==> config.mk <==
export PLATFORM = asap7
export DESIGN_NAME = uart_tx
export DESIGN_NICKNAME = d
export VERILOG_FILES = /design/src/rtl/uart_tx.sv
export SDC_FILE = /design/constraint.sdc
export NUM_CORES = 1
export LEC_CHECK = 0
export BUFFER_PORTS_ARGS = -buffer_cell BUFx2_ASAP7_75t_R
export CAP_MARGIN = 15
export CELL_PAD_IN_SITES_DETAIL_PLACEMENT = 0
export CELL_PAD_IN_SITES_GLOBAL_PLACEMENT = 1
export CORE_MARGIN = 2
export CORE_UTILIZATION = 40
export CORNER = TC
export CTS_CLUSTER_DIAMETER = 25
export DETAILED_ROUTE_END_ITERATION = 10
export GPL_ROUTABILITY_DRIVEN = 1
export PLACE_DENSITY_LB_ADDON = 0.1
export SYNTH_ARGS = -nofsm -noshare
export SYNTH_HDL_FRONTEND = slang
export SYNTH_SLANG_ARGS = --single-unit
==> constraint.sdc <==
# times in ps, capacitances in fF
create_clock -name clk -period 250 [get_ports clk]
set_input_delay 25 -clock clk [delete_from_list [all_inputs] [get_ports clk]]
set_output_delay 25 -clock clk [all_outputs]
set_load 0.5 [all_outputs]
==> src/rtl/uart_tx.sv <==
// uart_tx: serializes a parallel word on txd as a start/data(LSB first)/stop frame behind a valid/ready handshake.
module uart_tx #(
  parameter int DATA_BITS    = 8,
  parameter int CLKS_PER_BIT = 16,
  parameter int STOP_BITS    = 1
) (
  input  logic                 clk,
  input  logic                 rst,
  input  logic                 tx_valid,
  output logic                 tx_ready,
  input  logic [DATA_BITS-1:0] tx_data,
  output logic                 txd,
  output logic                 busy
);
  localparam int CW = $clog2(CLKS_PER_BIT);
  localparam int BW = $clog2(DATA_BITS);
  localparam logic [CW-1:0] CNT_LAST  = CW'(CLKS_PER_BIT - 1);
  localparam logic [BW-1:0] DATA_LAST = BW'(DATA_BITS - 1);
  localparam logic [BW-1:0] STOP_LAST = BW'(STOP_BITS - 1);

  typedef enum logic [1:0] {IDLE, START, DATA, STOP} state_t;

  state_t                 state, state_n;
  logic [CW-1:0]          cnt, cnt_n;
  logic [BW-1:0]          bits, bits_n;
  logic [DATA_BITS-1:0]   sh, sh_n;
  logic                   txd_n, bit_end;

  always_ff @(posedge clk) begin
    if (rst) begin
      state <= IDLE;
      cnt   <= '0;
      bits  <= '0;
      sh    <= '0;
      txd   <= 1'b1;
    end else begin
      state <= state_n;
      cnt   <= cnt_n;
      bits  <= bits_n;
      sh    <= sh_n;
      txd   <= txd_n;
    end
  end

  // txd is registered from the next-state view so the start bit appears the cycle after acceptance
  always_comb begin
    bit_end = cnt == CNT_LAST;
    state_n = state;
    bits_n  = bits;
    sh_n    = sh;
    cnt_n   = (state == IDLE || bit_end) ? '0 : cnt + 1'b1;
    case (state)
      IDLE: if (tx_valid) begin
        state_n = START;
        sh_n    = tx_data;
      end
      START: if (bit_end) state_n = DATA;
      DATA: if (bit_end) begin
        sh_n    = sh >> 1;
        bits_n  = bits == DATA_LAST ? '0 : bits + 1'b1;
        state_n = bits == DATA_LAST ? STOP : DATA;
      end
      STOP: if (bit_end) begin
        bits_n  = bits == STOP_LAST ? '0 : bits + 1'b1;
        state_n = bits == STOP_LAST ? IDLE : STOP;
      end
      default: state_n = IDLE;
    endcase
    txd_n = state_n == START ? 1'b0 : state_n == DATA ? sh_n[0] : 1'b1;
  end

  assign tx_ready = state == IDLE;
  assign busy     = ~tx_ready;
endmodule
# == Word level (Yosys, flattened, before mapping) ==
# Cells that the tools add are included.
# word_totals
reg_bits,18
in_bits,11
output_inout_bits,3
# classes
n_addsub,2
n_eq_ne,10
n_mux,17
bitwise_logic,1
reduce_logical,8
# op_table
cell,count
8-bit two-way mux,2
8-bit one-hot mux with 2 select lines,1
3-bit two-way mux,4
2-bit two-way mux,5
2-bit one-hot mux with 4 select lines,1
"2-bit == test, second input constant",3
"2-bit inequality test, second input constant",3
3-bit one-hot mux with 2 select lines,1
3-bit AND reduction,2
"4-bit by 1-bit adder with 4-bit output, second input constant",1
"2-bit by 1-bit == test with 1-bit output, second input constant",2
"4-bit == test, second input constant",1
2-bit nonzero test,2
"3-bit by 1-bit adder with 3-bit output, second input constant",1
"3-bit == test, second input constant",1
3-bit logical NOT,1
1-bit two-way mux,3
2-bit logical NOT,1
2-bit OR reduction,1
1-bit logical OR,1
1-bit NOT,1

# == Depth between registers and ports, before layout ==
# Gate-level depths: netlist (run 1).
# depth
depth_word,7
ltp_mapped,7
depth_no_buf,5

# == Worst setup path before layout (run 1) ==
# No wires, ideal clock.
# synth_timing
path_type,reg2reg
startpoint,register cnt[1]
endpoint,register txd
setup_ps,17.1
arrival_ps,246.0
slack_ps,-13.2
path_stages_with_launch,6
path_cell_list,DFFHQNx1 > OR3x1 > OR4x2 > OA221x2 > NAND3x1 > AO21x2
# synth_between
elab_chain_len,6
word_cells_on_any_way,11
classes_between,eq/ne (3); mux (8)
# synth_rtl
element,line_no,rtl
"start, declared",24,"logic [CW-1:0] cnt, cnt_n;"
"start signal, assigned",38,cnt <= cnt_n;
4-bit == test (*),47,bit_end = cnt == CNT_LAST;
2-bit two-way mux (on tied branches),"63, 57, 58",
2-bit one-hot mux with 4 select lines,52,case (state)
2-bit == test,69,txd_n = state_n == START ? 1'b0 : state_n == DATA ? sh_n[0] : 1'b1;
1-bit two-way mux,69,
1-bit two-way mux (*),69,
"end signal, assigned",41,txd <= txd_n;
"end, declared",12,"output logic txd,"
# Every way passes the cells marked *; elsewhere a longest branch is shown, timed or not. The select of a mux whose other input is x is not followed.
# A chain may end at the register's enable or synchronous reset.

# == Worst setup path in the final report (run 1) ==
# layout_timing
startpoint,register cnt[0]
endpoint,register txd
# Same word-level chain as after synthesis.

==> results of run 1 <==
-- through the flow --
stage | setup TNS, ps | hold slack, ps
2_1_floorplan | -16.5 | 48.5
3_3_place_gp | 0 | 65.5
3_5_place_dp | 0 | 65.0
4_1_cts | 0 | 10.5
5_1_grt | 0 | 9.27
6_report | 0 | 10.9
-- Yosys cell counts, drive strengths merged, types with 3 or more instances --
cell type	instances	share of area [%]
AND2	5	3.7
AND3	6	3.9
AO21	3	2.1
BUF	7	5.5
DFFHQN	18	39
INV	6	1.9
NAND2	9	5.8
NOR2	13	8.4
OA21	15	11
OAI21	3	2.6
OR4	4	3.2
-- metal layers --
metal | up-vias | GRT usage, % | share of wire [%]
M1 | 384 | - | -
M2 | 468 | 7.19 | 44
M3 | 31 | 5.23 | 44
M4 | 10 | 1.37 | 6.1
M5 | 0 | 1.35 | 5.7
M6 | 0 | 0 | 0
M7 | - | 0 | 0
-- area by class of cell --
| cell class | instances | area [um^2] | area share (%) |
|---|---|---|---|
| flip-flops and latches | 18 | 5.26 | 32.7 |
| repair buffers | 24 | 1.91 | 11.9 |
| well taps | 40 | 1.17 | 7.25 |
| clock buffers | 3 | 0.219 | 1.36 |
| inverters | 6 | 0.262 | 1.63 |
| multi-input cells | 70 | 7.26 | 45.1 |
-- worst min-delay path by stage --
| stage | startpoint | to | slack, ps | cells past startpoint |
|---|---|---|---|---|
| floorplan | tx_data[0] | sh[0]$_SDFF_PP0_ | 48 | 3 |
| CTS | rst | sh[1]$_SDFFE_PP0P_ | 11 | 2 |
| global placement | rst | sh[0]$_SDFF_PP0_ | 66 | 2 |
| detailed placement | rst | sh[1]$_SDFFE_PP0P_ | 65 | 2 |
| global route | rst | sh[0]$_SDFF_PP0_ | 9 | 2 |
| finish | rst | sh[1]$_SDFFE_PP0P_ | 11 | 2 |
-- sequential cells by signal (all words and copies together) (netlist names) --
signal	cells
sh	8
bits	3
cnt	4
txd	1
state	2
-- critical path, delay by kind of cell (launching register included) --
kind | cells | cell delay, ps
AND/OR/NAND/NOR | 2 | 114
AO/OA/AOI/OAI | 3 | 72
flip-flops | 1 | 61
-- power breakdown --
part	total, uW	switching (uW)	leakage (uW)	internal [uW]
combinational	26.8	12.3	0.0100	14.5
clock	37.6	25.0	0.000205	12.6
sequential	91.5	2.50	0.00405	89.0
-- placed cells by master (no fill, tap or decap) --
cell	n
BUFx2	16
BUFx3	11
OA21x2	15
AO32x1	2
AO21x2	1
AND3x1	6
OA221x2	1
DFFHQNx1	17
NAND2x1	9
INVx1	6
OR4x1	1
OAI21x1	3
NOR2x1	13
DFFHQNx2	1
NAND3x1	2
NOR3x1	1
OR5x1	1
AOI21x1	1
AND2x2	4
XOR2x2	2
AO21x1	2
AND2x4	1
OR3x1	1
OR4x2	3
OA211x2	1
-- kinds of logic after synthesis --
logic type | Yosys count
and+or+nand+nor | 42
AOI/OAI and AO/OA | 26
buffers and inverters | 13
DFF | 18
xor gates and xnor gates | 2
-- what timing repair did --
item / CTS / global route
setup endpoints to repair: 0 / 7
resized for setup: 0 / 2
setup buffers: 0 / 0
hold endpoints to repair: 0 / 0
==> out/results.txt, run 1 <==
status: finished clean
Skew-Pair Late Insertion Delay: 45 ps
routed wl M3: 101 um
fillcell total: 181
Synthesis Warnings: 1
ys flop type: DFFHQNx1
worst setup path startpoint: cnt[0]$_SDFF_PP0_
Routed wire per std cell: 1.43 um
Max stage delay cell, worst path: DFFHQNx1
share of cells above drive strength 1: 46.3%
post-synthesis xor/xnor area fraction: 2.38%
post-DP HPWL: 180 um
max cap viols: 0
crit path capture: txd$_SDFF_PP1_
final hold vios: 0
Worst path most repeated cell: OA21x2
overflow left after global routing: 0
Pwr Total: 156 uW
Slew @ Worst Pin: 61.3 ps
startpoint class of the critical path: flip-flop
Clock Tree Buf Depth: 2
register area share after synthesis: 38.9%
RSZ-0062 raised after global routing: no
fraction of the mapped netlist area in simple logic gates: 30.1%
nets: 134
CTS tree: done
Post-CTS Hold Fix Bufs: 0
Synth async-reset ratio: 0%
Core Area: 30.9 um^2
worst path cell trace: OR4x2 > OR5x1 > OA21x2 > OA21x2 > AO21x2
Post-Syn Area: 13.5 um^2
std cell rows: 20
placer congestion estimate: 0.492
filler-free cell count of the finished design: 161
Syn Inst Count: 101
Synth Area per Inst: 0.134 um^2
Placed Area: 15.8 um^2
R2R Path End: txd$_SDFF_PP1_
clk sink count: 18
#FFs+latches synth: 18
max_slew headroom: 80.8%
Req. time, crit path: 294 ps
crit path kind: flip-flop to flip-flop
Worst R2R Start: cnt[0]$_SDFF_PP0_
die span in x: 9.81 um
H-tree levels: 1
largest net degree at the start of global routing: 11
P_leak: 0.0143 uW
Num CTS Buffers: 3
# diodes: 0
hold crit path type: primary input to flip-flop
Iteration-0 DRC Markers: 15
Period minus WS final: 248 ps
Die Y: 9.81 um
Mapped Nets: 112
Via density: 5.55
utilization after layout: 52.0%
Max stage delay on crit path: 61 ps
setup violators final: 0
PnR worst setup slack: 2.16 ps
crit path max fanout: 6
Critical Path Sink Type: flip-flop
Final ANT Viol Nets: 0
CP arrival: 292 ps
Final period util: 99.1%
Unique masters post-synth: 25
IO buf count: 13
Max Slew Vio Count: 0
full die area: 96.2 um^2
synthesized-area fraction occupied by adder cells: 0%
clk root buf: BUFx2
Placement Setup Slack: 4.30 ps
clk slew on worst S/H paths: 31 ps
M4 routed WL: 14 um
final WL: 230 um
io pins: 14
DR DRC count: 0
Worst Skew: 4.04 ps
DRT Pass-1 Iters: 3
GRT Total Usage: 3.08%
reg2reg path depth: 5
area growth from synthesis to layout: 19.1%
initial core utilization: 43.7%
routed length on M2: 101 um
post-synthesis compound-gate area fraction: 21.2%
Fmax: 4.03 GHz
largest family of logic cells by synthesized area: simple AND/OR/NAND/NOR gates
power per cell area: 9690 nW/um^2
first-pass GRT wire length: 391 um
maximum VDD drop: 4.31 mV
Vias: 893
vias in the first global route: 876
R2R Setup Slk: 2 ps
Final Instance Area: 16.1 um^2
dpl cells: 158
(Power assumes the default switching activity.)
==> run 2, diff against run 1 <==
--- a/config.mk
+++ b/config.mk
@@ -6,7 +6,7 @@
 export NUM_CORES = 1
 export LEC_CHECK = 0
 export BUFFER_PORTS_ARGS = -buffer_cell BUFx2_ASAP7_75t_R
-export CAP_MARGIN = 15
+export CAP_MARGIN = 40
 export CELL_PAD_IN_SITES_DETAIL_PLACEMENT = 0
 export CELL_PAD_IN_SITES_GLOBAL_PLACEMENT = 1
 export CORE_MARGIN = 2
@@ -15,7 +15,9 @@
 export CTS_CLUSTER_DIAMETER = 25
 export DETAILED_ROUTE_END_ITERATION = 10
 export GPL_ROUTABILITY_DRIVEN = 1
+export MAX_ROUTING_LAYER = M5
 export PLACE_DENSITY_LB_ADDON = 0.1
+export RECOVER_POWER = 25
 export SYNTH_ARGS = -nofsm -noshare
 export SYNTH_HDL_FRONTEND = slang
 export SYNTH_SLANG_ARGS = --single-unit
==> run 2 against run 1 <==
  * Register-to-register slack hardly changed
  * Hold slack better by 0.88 ps
  * Highest routed layer unchanged
  * Clock skew down 0.24 ps
==> out/results.txt, run 2 (synthesis results as in run 1) <==
Fmax: 4.06 GHz
CTS tree: done
clk sink count: 18
std cell rows: 20
setup violators final: 0
Routed wire per std cell: 1.40 um
io pins: 14
final WL: 229 um
worst hold slack: 11.8 ps
clk root buf: BUFx2
Die Y: 9.81 um
crit path kind: flip-flop to flip-flop
Req. time, crit path: 293 ps
IO buf count: 13
power per cell area: 9550 nW/um^2
crit path max fanout: 6
share of cells above drive strength 1: 46.3%
max cap viols: 0
Skew-Pair Late Insertion Delay: 44 ps
vias in the first global route: 865
Num CTS Buffers: 3
register area: 5.26 um^2
Worst Skew: 3.80 ps
placer congestion estimate: 0.542
biggest regs: sh x8, cnt x4, bits x3
DRT Pass-1 Iters: 3
Max stage delay on crit path: 61 ps
Vias: 875
Via density: 5.37
die span in x: 9.81 um
Iteration-0 DRC Markers: 11
DR DRC count: 0
status: finished clean
CP arrival: 290 ps
Core Area: 30.9 um^2
largest net degree at the start of global routing: 11
most frequent cells in the layout: DFFHQNx1, BUFx2, OA21x2
max_slew headroom: 80.4%
H-tree levels: 1
nets: 136
crit-path leading delay family: simple AND/OR/NAND/NOR gates
post-DP HPWL: 181 um
Largest Register: sh
Max Slew Vio Count: 0
Worst R2R Start: cnt[0]$_SDFF_PP0_
first-pass GRT wire length: 378 um
# diodes: 0
hold crit path type: primary input to flip-flop
worst setup path startpoint: cnt[0]$_SDFF_PP0_
HP Start: rst
Post-CTS Hold Fix Bufs: 0
full die area: 96.2 um^2
Critical Path Sink Type: flip-flop
maximum VDD drop: 4.51 mV
Largest register FFs: 8
Slew @ Worst Pin: 62.7 ps
startpoint class of the critical path: flip-flop
Clock Tree Buf Depth: 2
Final ANT Viol Nets: 0
worst path cell trace: OR4x1 > OR5x1 > OA21x2 > OA21x2 > AO21x2
setup TNS: 0 ps
clk slew on worst S/H paths: 30 ps
Final period util: 98.6%
Period minus WS final: 247 ps
Worst path most repeated cell: OA21x2
overflow left after global routing: 0
filler-free cell count of the finished design: 163
Multi-input gate area: 7.19 um^2
most common cell after layout, fill and taps aside: DFFHQNx1
final hold vios: 0
initial core utilization: 43.7%
CP bufs+invs: 0
dpl cells: 158
Max stage delay cell, worst path: DFFHQNx1
fillcell total: 178
P_leak: 0.0145 uW
GRT Total Usage: 3.94%
area growth from synthesis to layout: 19.9%
run 2: worst register-to-register path: stages (launching register included):
cell      delay [ps]
DFFHQNx1          61
OR4x1             57
OR5x1             57
OA21x2            21
OA21x2            26
AO21x2            25
run 2: repair_timing:
item	in CTS	in global routing
gates resized for setup	0	1
endpoints found under the setup margin	0	8
setup buffers	0	2
hold endpoints to repair	0	0
run 2: metrics by stage:
step	instance area [um^2]	util [%]	power (uW)	setup slack (ps)
finish	16.2	52.4	155	3.40
global route	16.2	52.4	160	-0.218
CTS	16.1	51.9	156	2.58
detailed placement	15.8	51.2	122	4.32
global placement	15.8	51.2	122	3.46
floorplan	13.5	-	116	-9.57
run 2: layout make-up:
class,instances,share of cell area [%]
Multi-Input combinational cell,70,44.4
Sequential cell,18,32.5
Timing Repair Buffer,26,12.9
Tap cell,40,7.21
Inverter,6,1.62
Clock buffer,3,1.35
run 2: worst paths after layout:
path | slack [ps] | cells after the start | endpoint
worst max-delay path | 3 | 5 | txd$_SDFF_PP1_
worst min-delay path | 12 | 2 | sh[0]$_SDFF_PP0_
worst max register to register | 3 | 5 | txd$_SDFF_PP1_
worst min register to register | 65 | 2 | sh[0]$_SDFF_PP0_
run 2: report_power, final:
| group | switching (uW) | internal, uW |
|---|---|---|
| clock | 24.2 | 12.5 |
| sequential | 2.37 | 89.0 |
| combinational | 12.3 | 14.2 |
run 2: layer usage:
metal	wire (um)	GRT usage, %	vias to the layer above
M7	0	-	-
M6	0	-	0
M5	16	1.94	0
M4	15	1.50	10
M3	91	4.85	26
M2	105	6.73	451
M1	-	-	388
==> run 3, diff against run 2 <==
--- a/config.mk
+++ b/config.mk
@@ -15,6 +15,7 @@
 export CTS_CLUSTER_DIAMETER = 25
 export DETAILED_ROUTE_END_ITERATION = 10
 export GPL_ROUTABILITY_DRIVEN = 1
+export GPL_TIMING_DRIVEN = 0
 export MAX_ROUTING_LAYER = M5
 export PLACE_DENSITY_LB_ADDON = 0.1
 export RECOVER_POWER = 25
==> run 3 against run 2 <==
  * The run now ends with setup timing unresolved
  * Register-to-register slack lost 7 ps
  * Sequential share of layout area shrank 0.41 points
  * Clock skew down 0.35 ps
  * Setup slack got worse by 6.9 ps
  * Hold slack worse by 3.3 ps
  * Die area is the same
  * Wire length decreased by 1.3%
  * First-iteration DRC count shrank 45%
  * Final cell count is 0.61% lower
  * Critical path type unchanged
  * Highest routed layer unchanged
==> out/results.txt, run 3 (synthesis results as in run 1) <==
crit path capture: txd$_SDFF_PP1_
hold crit path type: primary input to flip-flop
power per cell area: 10100 nW/um^2
Net Sw Frac: 25.6%
PnR worst setup slack: -3.50 ps
clk root buf: BUFx2
filler-free cell count of the finished design: 162
post-DP HPWL: 168 um
Clock Tree Buf Depth: 2
Worst R2R Start: cnt[0]$_SDFF_PP0_
share of cells above drive strength 1: 45.9%
Die Y: 9.81 um
DR DRC count: 0
max cap viols: 0
internal power: 123 uW
Max Slew Vio Count: 0
reg2reg path depth: 6
Largest Register: sh
overflow left after global routing: 0
placer congestion estimate: 0.515
most common cell after layout, fill and taps aside: DFFHQNx1
part of the power in combinational logic: 16.7%
routed wl M3: 103 um
clk sink count: 18
io pins: 14
full die area: 96.2 um^2
Placed Area: 15.5 um^2
# diodes: 0
max_slew headroom: 81.0%
first-pass GRT wire length: 377 um
most frequent cells in the layout: DFFHQNx1, BUFx2, OA21x2
dpl cells: 153
Via density: 5.52
Iteration-0 DRC Markers: 6
R2R Setup Slk: -4 ps
routed length on M2: 98 um
setup violators final: 1
initial core utilization: 43.7%
utilization after layout: 52.9%
Final period util: 101%
maximum VDD drop: 5.24 mV
Core Area: 30.9 um^2
crit path max fanout: 5
die span in x: 9.81 um
area growth from synthesis to layout: 21.1%
final WL: 226 um
status: complete, but fails checks
failing checks: setup timing
DRT Pass-1 Iters: 4
std cell rows: 20
crit path kind: flip-flop to flip-flop
Routed wire per std cell: 1.40 um
part of the power in registers: 54.7%
RSZ-0062 raised after global routing: yes
largest net degree at the start of global routing: 11
clk slew on worst S/H paths: 33 ps
CP arrival: 289 ps
nets: 134
H-tree levels: 1
startpoint class of the critical path: flip-flop
Pwr Total: 165 uW
Slew @ Worst Pin: 60.7 ps
Final Instance Area: 16.3 um^2
Worst Skew: 3.45 ps
Num CTS Buffers: 3
Fmax: 3.94 GHz
Vias: 895
net load switching power: 42.3 uW
Placement Setup Slack: -24.3 ps
Largest register FFs: 8
Skew-Pair Late Insertion Delay: 46 ps
CTS tree: done
vias in the first global route: 870
Clock power frac: 28.6%
Post-CTS Hold Fix Bufs: 0
P_leak: 0.0149 uW
HP Start: rst
final hold vios: 0
IO buf count: 12
worst setup path startpoint: cnt[0]$_SDFF_PP0_
Critical Path Sink Type: flip-flop
Final ANT Viol Nets: 0
M4 routed WL: 15 um
Period minus WS final: 254 ps
Req. time, crit path: 285 ps
GRT Total Usage: 3.88%
biggest regs: sh x8, cnt x4, bits x3
R2R Path End: txd$_SDFF_PP1_
==> run 3: cell types whose count changed in the layout (fill, tap and decap cells not counted) <==
cell,previous run,this run
AND2x2,5,4
AND2x4,0,1
BUFx4f,0,1
INVx1,6,5
BUFx6f,0,3
BUFx3,13,7
DFFHQNx1,17,18
DFFHQNx2,1,0
BUFx2,16,17
INVx2,0,1
==> run 3: layout make-up <==
type / count / area (um^2)
Buffer: 5 / 0.525
Clock buffer: 4 / 0.335
Fill cell: 177 / 14.6
Inverter: 6 / 0.277
Multi-Input combinational cell: 70 / 7.25
Sequential cell: 18 / 5.25
Tap cell: 40 / 1.17
Timing Repair Buffer: 19 / 1.55
==> run 3: how the worst min path moves through the flow <==
stage / endpoint / slack [ps] / depth (start not counted)
detailed placement: sh[2]$_SDFFE_PP0P_ / 64 / 2
global route: sh[2]$_SDFFE_PP0P_ / 7 / 2
finish: sh[1]$_SDFFE_PP0P_ / 8 / 2
CTS: sh[2]$_SDFFE_PP0P_ / 9 / 2
floorplan: sh[0]$_SDFF_PP0_ / 48 / 3
global placement: sh[0]$_SDFF_PP0_ / 65 / 2
==> run 3: per-stage QoR <==
stage	setup TNS, ps	hold slack, ps
3_5_place_dp	-67.3	64.4
4_1_cts	-8.67	9.03
6_report	-3.50	8.43
3_3_place_gp	-56.7	65.2
5_1_grt	-36.6	7.17
2_1_floorplan	-16.5	48.5
==> run 3: power by group through the flow <==
stage | Sequential [uW] | Combinational [uW] | Clock (uW)
2_1_floorplan | 94.0 | 21.7 | 0
3_3_place_gp | 94.2 | 27.6 | 0
3_5_place_dp | 94.2 | 27.6 | 0
4_1_cts | 90.4 | 28.3 | 47.6
5_1_grt | 90.6 | 29.1 | 50.7
6_report | 90.4 | 27.7 | 47.2
==> run 3: what timing repair did <==
| action | in CTS | in global routing |
|---|---|---|
| setup buffers | 7 | 0 |
| hold endpoints to repair | 0 | 0 |
| pin swaps | 3 | 2 |
| resized for setup | 0 | 1 |
| setup endpoints to repair | 10 | 9 |
==> run 3: metal layers <==
layer / track usage (%) / share of wire [%] / up-vias
M3: 5.13 / 46 / 30
M5: 1.65 / 4.0 / 0
M2: 6.42 / 43 / 470
M1: - / - / 385
M6: - / 0 / 0
M4: 1.54 / 6.6 / 10
M7: - / 0 / -
==> run 3: worst max-delay path: stages (launching register included) <==
cell,delay (ps)
DFFHQNx1,58
BUFx6f,23
OR3x1,30
OR4x2,51
OA221x2,44
NAND3x1,14
AO21x2,23
